===== config.mk =====
export PLATFORM = asap7
export DESIGN_NAME = cpack_9002
export DESIGN_NICKNAME = d
export VERILOG_FILES = /design/src/rtl/cpack_9002_pkg.sv /design/src/rtl/cpack_9002_gather.sv /design/src/rtl/cpack_9002.sv
export SDC_FILE = /design/constraint.sdc
export NUM_CORES = 1
export LEC_CHECK = 0
export BUFFER_PORTS_ARGS = -buffer_cell BUFx2_ASAP7_75t_R
export CAP_MARGIN = 20
export CORE_MARGIN = 1
export CORE_UTILIZATION = 55
export CORNER = BC
export CTS_CLUSTER_DIAMETER = 40
export DETAILED_ROUTE_END_ITERATION = 12
export PLACE_DENSITY_LB_ADDON = 0.25
export SYNTH_ARGS = -nofsm -noshare
export SYNTH_HDL_FRONTEND = slang
export SYNTH_SLANG_ARGS = --single-unit

===== constraint.sdc =====
# times in ps, capacitances in fF
create_clock -name adc_clk -period 880 [get_ports adc_clk]
set_input_delay 176 -clock adc_clk [delete_from_list [all_inputs] [get_ports adc_clk]]
set_output_delay 176 -clock adc_clk [all_outputs]
set_load 2 [all_outputs]

===== src/rtl/cpack_9002_pkg.sv =====
// Shared constants, types and helpers for the cpack_9002 ADC channel packer.
// Optional build macro CPACK_9002_FLUSH_EN is consumed by the top, not here.
package cpack_9002_pkg;

    localparam int NUM_LANES = 4;
    localparam int LANE_W    = 16;
    localparam int OUT_W     = NUM_LANES * LANE_W;
    localparam int HOLD_SLOTS = 7;

    // Lane positions on the concatenated ADC bus
    localparam int LANE_Q0 = 0;
    localparam int LANE_I0 = 1;
    localparam int LANE_Q1 = 2;
    localparam int LANE_I1 = 3;

    typedef logic [2:0]                          fill_t;
    typedef logic [LANE_W-1:0]                   sample_t;
    typedef logic [NUM_LANES-1:0][LANE_W-1:0]    lanes_t;

    function automatic fill_t popcount4(input logic [NUM_LANES-1:0] bits);
        fill_t cnt;
        cnt = '0;
        for (int i = 0; i < NUM_LANES; i++) begin
            cnt = cnt + fill_t'(bits[i]);
        end
        return cnt;
    endfunction

endpackage


===== src/rtl/cpack_9002_gather.sv =====
// Combinational compaction of the enabled ADC lanes into a dense slot vector
// (lowest enabled lane in slot 0) plus the number of enabled lanes.
module cpack_9002_gather
    import cpack_9002_pkg::*;
(
    input  logic [OUT_W-1:0]     data,
    input  logic [NUM_LANES-1:0] enable,
    output lanes_t               slots,
    output fill_t                count
);

    always_comb begin
        fill_t idx;
        slots = '0;
        idx   = '0;
        for (int i = LANE_Q0; i <= LANE_I1; i++) begin
            if (enable[i]) begin
                slots[idx[1:0]] = data[i*LANE_W +: LANE_W];
                idx = idx + 3'd1;
            end
        end
    end

    assign count = popcount4(enable);

endmodule


===== src/rtl/cpack_9002.sv =====
// ADC-side channel packer: packs enabled lanes into dense 64-bit DMA words.
// Define CPACK_9002_FLUSH_EN to emit zero-padded partial words on enable change.
module cpack_9002 #(
    parameter int NUM_LANES = 4,
    parameter int LANE_W    = 16,
    parameter int OUT_W     = 64
) (
    input  logic                 adc_clk,
    input  logic                 adc_resetn,
    input  logic [OUT_W-1:0]     adc_data,
    input  logic [NUM_LANES-1:0] adc_enable,
    input  logic [NUM_LANES-1:0] adc_valid,
    output logic [OUT_W-1:0]     packed_data,
    output logic                 packed_valid,
    output logic                 packed_sync,
    output logic                 partial_drop
);
    import cpack_9002_pkg::*;

    generate
        if (NUM_LANES != 4 || LANE_W != 16 || OUT_W != NUM_LANES * LANE_W) begin : g_bad_cfg
            $error("cpack_9002 supports only NUM_LANES=4, LANE_W=16, OUT_W=64");
        end
    endgenerate

    logic [NUM_LANES-1:0] enable_q_reg;
    fill_t                fill_reg;
    logic                 sync_pending_reg;
    sample_t              hold_reg [HOLD_SLOTS];
    logic [OUT_W-1:0]     packed_data_reg;
    logic                 packed_valid_reg;
    logic                 packed_sync_reg;

    lanes_t  gath_slots;
    fill_t   gath_count;
    fill_t   fill_sum;
    sample_t merged [HOLD_SLOTS];
    logic    enable_change;
    logic    beat;
    logic    word_done;

    cpack_9002_gather u_gather (
        .data   (adc_data),
        .enable (adc_enable),
        .slots  (gath_slots),
        .count  (gath_count)
    );

    assign enable_change = (adc_enable != enable_q_reg);
    assign beat          = (|(adc_valid & adc_enable)) && !enable_change;
    assign fill_sum      = fill_reg + gath_count;
    assign word_done     = fill_sum[2];

    // New samples land at slots fill..fill+N-1; everything else keeps held data
    genvar gi;
    generate
        for (gi = 0; gi < HOLD_SLOTS; gi++) begin : g_merge
            localparam fill_t SLOT = fill_t'(gi);
            logic [1:0] rel;
            assign rel = SLOT[1:0] - fill_reg[1:0];
            assign merged[gi] = (SLOT >= fill_reg && SLOT < fill_sum) ? gath_slots[rel] : hold_reg[gi];
        end
    endgenerate

`ifdef CPACK_9002_FLUSH_EN
    logic [OUT_W-1:0] flush_word;
    generate
        for (gi = 0; gi < NUM_LANES; gi++) begin : g_flush
            localparam fill_t SLOT = fill_t'(gi);
            assign flush_word[gi*LANE_W +: LANE_W] = (SLOT < fill_reg) ? hold_reg[gi] : '0;
        end
    endgenerate
`else
    logic partial_drop_reg;
`endif

    always_ff @(posedge adc_clk) begin
        if (!adc_resetn) begin
            enable_q_reg     <= '0;
            fill_reg         <= '0;
            sync_pending_reg <= 1'b1;
            packed_data_reg  <= '0;
            packed_valid_reg <= 1'b0;
            packed_sync_reg  <= 1'b0;
            for (int i = 0; i < HOLD_SLOTS; i++) begin
                hold_reg[i] <= '0;
            end
`ifndef CPACK_9002_FLUSH_EN
            partial_drop_reg <= 1'b0;
`endif
        end else begin
            enable_q_reg     <= adc_enable;
            packed_valid_reg <= 1'b0;
            packed_sync_reg  <= 1'b0;
`ifndef CPACK_9002_FLUSH_EN
            partial_drop_reg <= 1'b0;
`endif
            if (enable_change) begin
                // Lane mapping changed: the held partial word no longer lines up
                fill_reg         <= '0;
                sync_pending_reg <= 1'b1;
`ifdef CPACK_9002_FLUSH_EN
                if (fill_reg != '0) begin
                    packed_data_reg  <= flush_word;
                    packed_valid_reg <= 1'b1;
                    packed_sync_reg  <= sync_pending_reg;
                end
`else
                partial_drop_reg <= (fill_reg != '0);
`endif
            end else if (beat) begin
                if (word_done) begin
                    packed_data_reg  <= {merged[3], merged[2], merged[1], merged[0]};
                    packed_valid_reg <= 1'b1;
                    packed_sync_reg  <= sync_pending_reg;
                    sync_pending_reg <= 1'b0;
                    hold_reg[0]      <= merged[4];
                    hold_reg[1]      <= merged[5];
                    hold_reg[2]      <= merged[6];
                    for (int i = 3; i < HOLD_SLOTS; i++) begin
                        hold_reg[i] <= '0;
                    end
                    fill_reg <= {1'b0, fill_sum[1:0]};
                end else begin
                    for (int i = 0; i < HOLD_SLOTS; i++) begin
                        hold_reg[i] <= merged[i];
                    end
                    fill_reg <= fill_sum;
                end
            end
        end
    end

    assign packed_data  = packed_data_reg;
    assign packed_valid = packed_valid_reg;
    assign packed_sync  = packed_sync_reg;
`ifdef CPACK_9002_FLUSH_EN
    assign partial_drop = 1'b0;
`else
    assign partial_drop = partial_drop_reg;
`endif

endmodule


Word level (Yosys, flattened, before mapping)
Memories as Yosys holds them, arrays and structs flattened.
Index checks and enable logic that the tools add are counted.
- bits in registers: 74
- memory bits (writable): 112
- input bits: 74
- output and inout bits: 67
- logic and storage cells: 137
- memories: 1
- add/subtract/negate cells: 10
- magnitude comparators: 24
- equal/unequal tests: 1
- mux-type cells: 56
- bitwise operators: 19
- reductions and logical operators: 19
- memory list (memory ; depth ; bits a word ; rd ports ; clocked after Yosys merged registers in ; write ports ; RTL line ; source):
    hold_reg ; 7 ; 16 ; 7 ; 0 ; 7 ; cpack_9002.sv:29 ; sample_t hold_reg [HOLD_SLOTS];
- operator list (operator ; number):
    16-bit two-way mux ; 29
    64-bit bitwise mux ; 3
    64-bit two-way mux ; 3
    16-bit binary-select mux with 2-bit select ; 4
    16-bit demux with 2-bit select ; 3
    2-bit by 3-bit less-than comparator with 1-bit output, second input constant ; 6
    1-bit bitwise OR ; 14
    1-bit two-way mux ; 12
    1-bit logical AND ; 11
    3-bit by 2-bit >= comparator with 1-bit output, first input constant ; 3
    3-bit less-than comparator, first input constant ; 3
    4-bit OR reduction ; 2
    3-bit by 1-bit adder with 3-bit output ; 2
    1-bit by 3-bit less-than comparator with 1-bit output, first input constant ; 2
    2-bit by 3-bit less-than comparator with 1-bit output, first input constant ; 2
    4-bit AND ; 1
    1-bit by 2-bit >= comparator with 1-bit output, first input constant ; 2
    2-bit by 1-bit >= comparator with 1-bit output, second input constant ; 2
    2-bit >= comparator, first input constant ; 2
    2-bit two-way mux ; 2
    4-bit inequality test ; 1
    1-bit NOT ; 4
    2-bit AND reduction ; 2
    1-bit by 2-bit subtractor with 2-bit output, first input constant ; 2
    11 further kinds ; 12

Depth between registers and ports, before layout
Gate-level depths: netlist of run 1.
- depth after elaboration: 16
- depth in mapped cells: 16
- depth with buffers taken out: 11

Cells and area by module
A second synthesis of run 1 with hierarchy kept.
- cell total of the unflattened synthesis: 1341
- area, all modules: 170.222 sq um
- by module, submodules not included (module ; instances ; cells each ; area an instance (sq um)):
    cpack_9002 ; 1 ; 1081 ; 142.330
    cpack_9002_gather ; 1 ; 260 ; 27.892

Worst setup path before layout of run 1
OpenSTA, ideal clock, no wires.
- kind: input to register
- from: input port adc_enable[0]
- to: register packed_data_reg[21], in the netlist packed_data[21]
- library setup time: 15.1 ps
- data arrival time: 522.1 ps
- data required time: 864.9 ps
- setup slack: 342.8 ps
- stages on the path: 16
- cells stage by stage: BUFx6f -> BUFx3 -> BUFx3 -> XOR2x2 -> FAx1 -> INVx1 -> FAx1 -> OR2x2 -> OA21x2 -> OR3x1 -> BUFx4f -> INVx2 -> BUFx4f -> BUFx3 -> AO21x1 -> OA21x2
- cells in the longest elaborated chain, start to end: 14
- elaborated cells between the ends (all ways): 43
- those cells by class: add/sub: 6; order compare: 7; eq/ne: 1; mux: 19; bitwise: 2; reduce/logical: 8
- RTL lines (item ; RTL line ; source):
    start: declaration ; cpack_9002.sv:11 ; input logic [NUM_LANES-1:0] adc_enable,
    1-bit two-way mux ; cpack_9002_gather.sv:17 ; if (enable[i]) begin
    1-bit by 1-bit adder with 2-bit output, or another cell as far along ; cpack_9002_gather.sv:19 ; idx = idx + 3'd1;
    2-bit two-way mux or 1-bit logical AND (tied branches) ; cpack_9002_gather.sv:17, cpack_9002_gather.sv:18 ;
    2-bit by 1-bit adder with 2-bit output, or another cell as far along ; cpack_9002_gather.sv:19 ;
    2-bit two-way mux, or another cell as far along ; cpack_9002_gather.sv:17 ;
    2-bit by 3-bit less-than comparator with 1-bit output (implied by the code), or another cell as far along ; cpack_9002_gather.sv:18 ; slots[idx[1:0]] = data[i*LANE_W +: LANE_W];
    1-bit logical AND (implied by the code), or another cell as far along ; cpack_9002_gather.sv:18 ;
    16-bit two-way mux (implied by the code) or 64-bit bitwise mux (tied branches) ; cpack_9002_gather.sv:18 ;
    16-bit demux with 2-bit select or 64-bit two-way mux (tied branches) ; cpack_9002_gather.sv:18, cpack_9002_gather.sv:17 ;
    64-bit bitwise mux ; cpack_9002_gather.sv:18 ;
    64-bit two-way mux ; cpack_9002_gather.sv:17 ;
    16-bit binary-select mux with 2-bit select ; cpack_9002.sv:61 ; assign merged[gi] = (SLOT >= fill_reg && SLOT < fill_sum) ? gath_slots[rel] : hold_reg[gi];
    16-bit two-way mux (implied by the code) ; cpack_9002.sv:61 ;
    16-bit two-way mux ; cpack_9002.sv:61 ;
    end signal: assignment ; cpack_9002.sv:113 ; packed_data_reg <= {merged[3], merged[2], merged[1], merged[0]};
    end: declaration ; cpack_9002.sv:30 ; logic [OUT_W-1:0] packed_data_reg;
Parallel ways exist; a longest one is shown, timed or not. The select of a mux whose other input is x is not followed.
A chain may end at the register's enable or synchronous reset.

Worst setup path after layout of run 1
- from: input port adc_enable[0]
- to: register packed_data_reg[35], in the netlist packed_data[35]
The elaborated chain is that of the path after synthesis.

==> flow_summary.json, run 1 <==
{
  "cts_hold_buffers": 0,
  "vias": 14856,
  "htreeDepth": 4,
  "wl_per_cell_um": 2.97,
  "pwr_density_cell_mw_per_mm2": 4030,
  "postCtsSetupBuffers": 0,
  "synth-main-ff-cell": "DFFHQNx1",
  "hold_viol": 0,
  "largest_reg_flops": 98,
  "io_pins": 141,
  "synth_seq_area_share": 0.283,
  "io_buffer_count": 140,
  "wl_m4_um": 819,
  "status": "finished, final reports clean",
  "grt_max_degree": 77,
  "drc_errors": 0,
  "dieArea_sq_um": 398,
  "critPathRequiredTime_ps": 932,
  "post_dp_cell_area_sq_um": 180,
  "area_growth_pct": 5.05,
  "finalCritPeriodShare": 0.751,
  "avgSynthCellArea_sq_um": 0.122,
  "regToRegSetupSlack_ps": 353,
  "start_kind": "primary input",
  "fp.dieW_um": 19.9,
  "async_flop_share": 0,
  "setup_violations": 0,
  "ys_ff_latch": 172,
  "layout_common_cells": "AO21x1 (189), DFFHQNx1 (171), INVx1 (143)",
  "worstSetupStartpoint": "adc_enable[0]",
  "worst_pin_slew_ps": 240,
  "via_per_inst": 9.15,
  "grtUsageTotal": 0.143,
  "cts_tree": "done",
  "dp.cells": 1591,
  "wirelength_m2_um": 1610,
  "critPathCaptureType": "register",
  "synth.distinct_cells": 41,
  "wl_m3_um": 2220,
  "ant_nets": 0,
  "timing.rr.end": "packed_data[35]",
  "use_m4": 0.0497,
  "dp_hpwl_um": 3450,
  "synth_top_area_cell": "DFFHQNx1",
  "drt-total-wl_um": 4830,
  "holdWs_ps": 36.2,
  "busiest_layer": "M2",
  "relSlewSlack": 0.252,
  "fin_ws_ps": 219,
  "synthCells": 1456,
  "hp-class": "reg2reg",
  "cts_buffer_depth": 2,
  "vdd_ir_drop_max_v": 0.00189,
  "grt_use_m2": 0.341,
  "crit_arrival_ps": 713,
  "clk_pin_slew_ps": 14,
  "std_cell_rows": 66,
  "p_leak_nw": 127,
  "overflow": 0,
  "layout.nets": 1555,
  "final_common_cell": "AO21x1",
  "report.final.slew_viol_count": 0,
  "firstDrtPassIters": 5,
  "yosys.area.top_type_share": 0.283,
  "finalCriticalPeriod_ps": 661,
  "cts_resized": 0,
  "drive_gt1_frac": 0.381,
  "yosysWarningCount": 1,
  "setup.worst_path.end": "packed_data[35]",
  "ff2ff_path_depth": 12,
  "tns_ps": 0,
  "final_design_area_no_fill_sq_um": 186,
  "clock_skew_ps": 5.30,
  "crit_fanout": 47,
  "numCtsBuffers": 17,
  "maxCapViolations": 0,
  "final.fill_count": 1732,
  "worst-setup-path-type": "in2reg",
  "pre_cts_ws_ps": 170,
  "gr-usage-m3": 0.278,
  "core_sq_um": 319,
  "rsz0062_at_grt": "no",
  "die_h_um": 19.9,
  "synth.net_count": 1532,
  "clockRootBuffer": "BUFx4",
  "routabilityCongestion": 0.623,
  "grt_pass1_wl_um": 7020,
  "synth_area_leaders": "DFFHQNx1 (28%), AO21x1 (9.3%), OA21x2 (5.2%), AO221x1 (5.1%), AND3x1 (5.1%)",
  "cts.sinks": 172,
  "stdcell_count": 1623,
  "syn_area_sq_um": 177,
  "grt_pass1_vias": 12483,
  "fmax_mhz": 1510,
  "clk_latency_ps": 66,
  "initial_core_util": 0.556,
  "antennaDiodeCount": 0,
  "drt_iter0_drc": 712,
  "reg2reg_from": "fill_reg[0]"
}
==> layout make-up <==
class / count / area [sq um] / share of cell area
tap: 132 / 3.85 / 0.0207
timing repair buffer: 152 / 11.5 / 0.0618
inverter: 146 / 6.44 / 0.0347
clock buffer: 19 / 4.04 / 0.0217
clock inverter: 12 / 1.66 / 0.00894
sequential: 172 / 50.2 / 0.270
multi-input combinational: 990 / 108 / 0.582
==> per-stage QoR <==
stage | power (mW) | utilization
floorplan | 0.461 | -
global placement | 0.485 | 0.565
detailed placement | 0.486 | 0.565
CTS | 0.747 | 0.583
global route | 0.762 | 0.584
finish | 0.750 | 0.584
==> worst min path at each step <==
stage | end | depth (start not counted) | slack (ps) | startpoint
after floorplan | hold_reg[3][15] | 1 | 34 | hold_reg[3][15]
after global routing | hold_reg[3][15] | 1 | 37 | hold_reg[3][15]
after global placement | hold_reg[3][15] | 1 | 36 | hold_reg[3][15]
after detailed placement | hold_reg[3][15] | 1 | 36 | hold_reg[3][15]
final | hold_reg[3][15] | 1 | 36 | hold_reg[3][15]
after CTS | hold_reg[3][15] | 1 | 36 | hold_reg[3][15]
==> metal layers <==
metal	up-vias	share of wire
M1	5379	-
M2	7763	0.33
M3	1522	0.46
M4	188	0.17
M5	4	0.037
M6	0	0.00062
M7	-	0
==> worst max-delay path, stage by stage <==
cell and delay, ps:
BUFx2 56, XOR2x2 48, FAx1 17, INVx1 12
FAx1 83, OR2x2 35, OA21x2 33, OR3x1 27
BUFx3 30, INVx2 54, BUFx3 52, AO21x1 22
OA21x2 16
==> synth_stat cells (all sizes together) (5+ instances only) <==
master,count
AND2,85
AND3,104
AND4,6
AO21,189
AO211,9
AO22,23
AO221,62
AO222,22
AO31,16
AO32,37
AOI21,33
BUF,148
DFFHQN,172
INV,146
NAND2,41
NOR2,36
OA21,90
OA211,73
OA22,6
OA31,18
OAI22,8
OR2,43
OR3,13
OR4,49
XNOR2,5
XOR2,9
==> report_power, final <==
part           leakage [nW]  switching, mW  total (mW)  internal, mW
Combinational          93.9          0.101       0.176        0.0755
Sequential             28.4        0.00191       0.302         0.300
Clock                  4.88          0.130       0.271         0.141
==> cells by family (layout without fill, tap and decap cells) <==
family / Yosys count / in the layout / share of synthesized area
xor+xnor: 14 / 14 / 0.0127
fa+ha+maj: 2 / 2 / 0.00231
flops: 172 / 172 / 0.283
buf+inv: 294 / 329 / 0.105
compound gates: 593 / 593 / 0.402
simple gates: 381 / 381 / 0.195
No activity file was read; power rests on OpenSTA's default activity.
==> run 2, diff against run 1 <==
clock period = 660 ps   (was 880 ps; I/O delays follow)
==> run 2 against run 1 <==
  * Via count is 0.41% higher
  * Clock power is 35% higher
  * Critical path depth did not move
  * Sequential power is 33% higher
  * Total power is 34% higher
  * Sequential share of layout area is 0.076 points lower
  * Core utilization grew 0.16 points
  * Highest routed layer unchanged
==> flow_summary.json, run 2 (synthesis gave the netlist of run 1 again) <==
{
  "area_growth_pct": 5.35,
  "firstDrtPassIters": 4,
  "cts_tree": "done",
  "ant_nets": 0,
  "hold_viol": 0,
  "fin_ws_ps": 98.2,
  "std_cell_rows": 66,
  "postCtsSetupBuffers": 0,
  "cts_resized": 0,
  "worst_pin_slew_ps": 186,
  "numCtsBuffers": 17,
  "setup_violations": 0,
  "drt-total-wl_um": 4870,
  "crit_arrival_ps": 616,
  "grt_pass1_vias": 12400,
  "p_leak_nw": 127,
  "start_kind": "primary input",
  "vdd_ir_drop_max_v": 0.00249,
  "core_sq_um": 319,
  "layout_common_cells": "AO21x1 (189), DFFHQNx1 (171), INVx1 (143)",
  "ff2ff_path_depth": 12,
  "crit_fanout": 42,
  "drive_gt1_frac": 0.383,
  "clockRootBuffer": "BUFx4",
  "dieArea_sq_um": 398,
  "wl_per_cell_um": 2.99,
  "report.final.slew_viol_count": 0,
  "finalPower_mw": 1.01,
  "critPathRequiredTime_ps": 714,
  "finalCritPeriodShare": 0.851,
  "status": "finished, final reports clean",
  "largest_reg_flops": 98,
  "whs_path_depth": 1,
  "hp-start": "hold_reg[3][15]",
  "fmax_mhz": 1780,
  "via_per_inst": 9.16,
  "critPathCaptureType": "register",
  "pwr_density_cell_mw_per_mm2": 5390,
  "fin_util": 0.585,
  "worst-setup-path-type": "in2reg",
  "vias": 14917,
  "maxCapViolations": 0,
  "drc_errors": 0,
  "rsz0062_at_grt": "no",
  "clk_latency_ps": 66,
  "cts_buffer_depth": 2,
  "cts.sinks": 172,
  "timing.rr.end": "packed_data[9]",
  "grt_max_degree": 82,
  "htreeDepth": 4,
  "initial_core_util": 0.556,
  "clk_pin_slew_ps": 13,
  "cts_hold_buffers": 0,
  "min_to": "hold_reg[3][15]",
  "relSlewSlack": 0.418,
  "overflow": 0,
  "fp.dieW_um": 19.9,
  "routabilityCongestion": 0.630,
  "regToRegSetupSlack_ps": 171,
  "final.fill_count": 1700,
  "dp_hpwl_um": 3390,
  "pre_cts_ws_ps": 57.1,
  "tns_ps": 0,
  "finalCriticalPeriod_ps": 562,
  "reg2reg_from": "fill_reg[0]",
  "grtUsageTotal": 0.144,
  "drt_iter0_drc": 619,
  "final_common_cell": "AO21x1",
  "io_buffer_count": 140,
  "layout.nets": 1560,
  "grt_pass1_wl_um": 7020,
  "die_h_um": 19.9,
  "io_pins": 141,
  "antennaDiodeCount": 0,
  "hp-class": "reg2reg",
  "clock_skew_ps": 5.73
}
[run 2: worst max-delay path by stage]
| stage | start | end | slack, ps | cells after the start |
|---|---|---|---|---|
| 3_5_place_dp | adc_enable[0] | packed_data[0] | 57 | 13 |
| 2_1_floorplan | adc_enable[0] | packed_data[21] | 167 | 16 |
| 5_1_grt | adc_enable[0] | packed_data[9] | 99 | 13 |
| 3_3_place_gp | adc_enable[0] | packed_data[9] | 67 | 13 |
| 6_report | adc_enable[0] | packed_data[9] | 98 | 13 |
| 4_1_cts | adc_enable[0] | hold_reg[1][2] | 127 | 13 |
[run 2: report_power, final]
group	switching (mW)	internal, mW	total [mW]
logic	0.136	0.101	0.237
registers	0.00205	0.400	0.402
clock network	0.174	0.191	0.365
[run 2: per-layer routing]
layer,wire (um),global-route usage,up-vias
M4,739,0.0432,183
M6,4,0,0
M1,-,-,5390
M3,2320,0.286,1424
M5,175,0.0332,4
M2,1630,0.339,7916
M7,0,0,-
[run 2: area by class of cell]
cell class	instances	area, sq um	area share
sequential	172	50.2	0.269
tap	132	3.85	0.0206
clock inverter	11	1.78	0.00954
clock buffer	21	4.18	0.0224
inverter	146	6.44	0.0346
timing repair buffer	157	11.8	0.0630
multi-input combinational	990	108	0.581
[run 2: per-stage QoR]
step	hold slack [ps]	instance area, sq um	instances
after floorplan	34.3	177	1456
after global placement	35.7	180	1597
after detailed placement	36.2	180	1597
after CTS	36.9	186	1629
after global routing	37.3	186	1629
final	37.4	186	1629
[run 2: critical path, cell delays in order]
cell    delay [ps]
BUFx2           26
XOR2x2          30
FAx1            15
INVx1           12
FAx1            83
OR2x2           35
OA21x2          34
OR3x1           27
BUFx3           31
INVx2           64
BUFx6f          38
AO21x1          18
OA21x2          16
==> run 3, diff against run 2 <==
CTS_BUF_LIST = BUFx8_ASAP7_75t_R   (was unset)
==> run 3 against run 2 <==
  * Setup slack got worse by 15 ps
  * Core utilization fell by 0.27 points
  * Die area unchanged
  * Critical path depth stayed put
  * Hold slack barely moved
  * Fmax decreased by 2.6%
  * Sequential cell count is the same
  * Via count grew 0.19%
  * Clock skew up 0.92 ps
  * Cell area down 0.46%
  * Count of clock-buffer cells in the layout shrank 3
  * Non-clock buffer count is the same
  * Critical path type unchanged
==> flow_summary.json, run 3 (synthesis gave the netlist of run 1 again) <==
{
  "die_h_um": 19.9,
  "layout_common_cells": "AO21x1 (189), DFFHQNx1 (171), INVx1 (143)",
  "rsz0062_at_grt": "no",
  "dp_hpwl_um": 3390,
  "cts_buffer_depth": 2,
  "critPathCaptureType": "register",
  "postCtsSetupBuffers": 0,
  "crit_fanout": 42,
  "drive_gt1_frac": 0.383,
  "fmax_mhz": 1730,
  "stdcell_count": 1629,
  "area_growth_pct": 4.86,
  "hp-start": "hold_reg[3][15]",
  "final_common_cell": "AO21x1",
  "grt_pass1_vias": 12456,
  "grt_max_degree": 82,
  "report.final.slew_viol_count": 0,
  "cts_hold_buffers": 0,
  "critPathRequiredTime_ps": 701,
  "whs_path_depth": 1,
  "io_buffer_count": 140,
  "clk_pin_slew_ps": 15,
  "via_per_inst": 9.17,
  "final.fill_count": 1709,
  "grt_pass1_wl_um": 7030,
  "core_sq_um": 319,
  "clk_latency_ps": 54,
  "htreeDepth": 4,
  "wirelength_m2_um": 1710,
  "std_cell_rows": 66,
  "drt_iter0_drc": 609,
  "grtUsageTotal": 0.144,
  "vias": 14946,
  "routabilityCongestion": 0.630,
  "wl_m3_um": 2310,
  "fp.dieW_um": 19.9,
  "hp-class": "reg2reg",
  "overflow": 0,
  "finalCritPeriodShare": 0.874,
  "firstDrtPassIters": 4,
  "start_kind": "primary input",
  "vdd_ir_drop_max_v": 0.00186,
  "dieArea_sq_um": 398,
  "crit_arrival_ps": 618,
  "ff_latch_area_sq_um": 50.2,
  "drt-total-wl_um": 4870,
  "clock_skew_ps": 6.66,
  "maxCapViolations": 0,
  "worst_pin_slew_ps": 187,
  "cts_tree": "done",
  "initial_core_util": 0.556,
  "worstSetupStartpoint": "adc_enable[0]",
  "io_pins": 141,
  "numCtsBuffers": 17,
  "drc_errors": 0,
  "p_leak_nw": 126,
  "wl_per_cell_um": 2.99,
  "wl_m4_um": 675,
  "setup_violations": 0,
  "highest_layer": "M7",
  "dp.cells": 1597,
  "layout.nets": 1560,
  "pwr_density_cell_mw_per_mm2": 5100,
  "tns_ps": 0,
  "hold_viol": 0,
  "multi_input_area_sq_um": 108,
  "antennaDiodeCount": 0,
  "worst-setup-path-type": "in2reg",
  "ff2ff_path_depth": 12,
  "cts.sinks": 172,
  "relSlewSlack": 0.415,
  "ant_nets": 0,
  "clockRootBuffer": "BUFx8",
  "status": "finished, final reports clean",
  "cts_resized": 0,
  "finalCriticalPeriod_ps": 577,
  "largest_reg_flops": 98,
  "reg2reg_from": "fill_reg[0]"
}
==> run 3: routing by layer <==
metal / vias to the layer above / global-route usage
M4: 169 / 0.0411
M7: - / 0
M6: 2 / 0
M2: 7980 / 0.341
M3: 1403 / 0.285
M1: 5390 / -
M5: 2 / 0.0339
==> run 3: critical path, cell delays in order <==
cell	delay, ps
BUFx2	26
XOR2x2	30
FAx1	15
INVx1	12
FAx1	84
OR2x2	35
OA21x2	34
OR3x1	27
BUFx3	32
INVx2	63
BUFx6f	36
AO21x1	19
OA21x2	16
==> run 3: path summary, 6_finish.rpt <==
path / slack [ps] / end
max: 83 / packed_data[9]
min: 37 / hold_reg[3][15]
max reg2reg: 166 / packed_data[9]
min reg2reg: 37 / hold_reg[3][15]
==> run 3: cell type report <==
class / instances / share of cell area
Clock inverter: 14 / 0.0105
Timing Repair Buffer: 157 / 0.0633
Multi-Input combinational cell: 990 / 0.583
Tap cell: 132 / 0.0207
Inverter: 146 / 0.0347
Sequential cell: 172 / 0.270
Clock buffer: 18 / 0.0170
==> run 3: power by group <==
part / leakage, nW / switching, mW / total (mW) / internal [mW]
Combinational: 94.1 / 0.136 / 0.238 / 0.101
Clock: 3.77 / 0.169 / 0.307 / 0.138
Sequential: 28.4 / 0.00204 / 0.402 / 0.400
==> run 3: per-stage QoR <==
stage | util | worst slack, ps | total power [mW] | hold slack [ps] | cell area (sq um)
finish | 0.583 | 83.0 | 0.947 | 37.3 | 186
CTS | 0.583 | 115 | 0.942 | 36.9 | 186
floorplan | - | 167 | 0.614 | 34.3 | 177
detailed placement | 0.567 | 57.1 | 0.648 | 36.2 | 180
global placement | 0.567 | 66.9 | 0.648 | 35.7 | 180
global route | 0.583 | 85.5 | 0.964 | 37.3 | 186
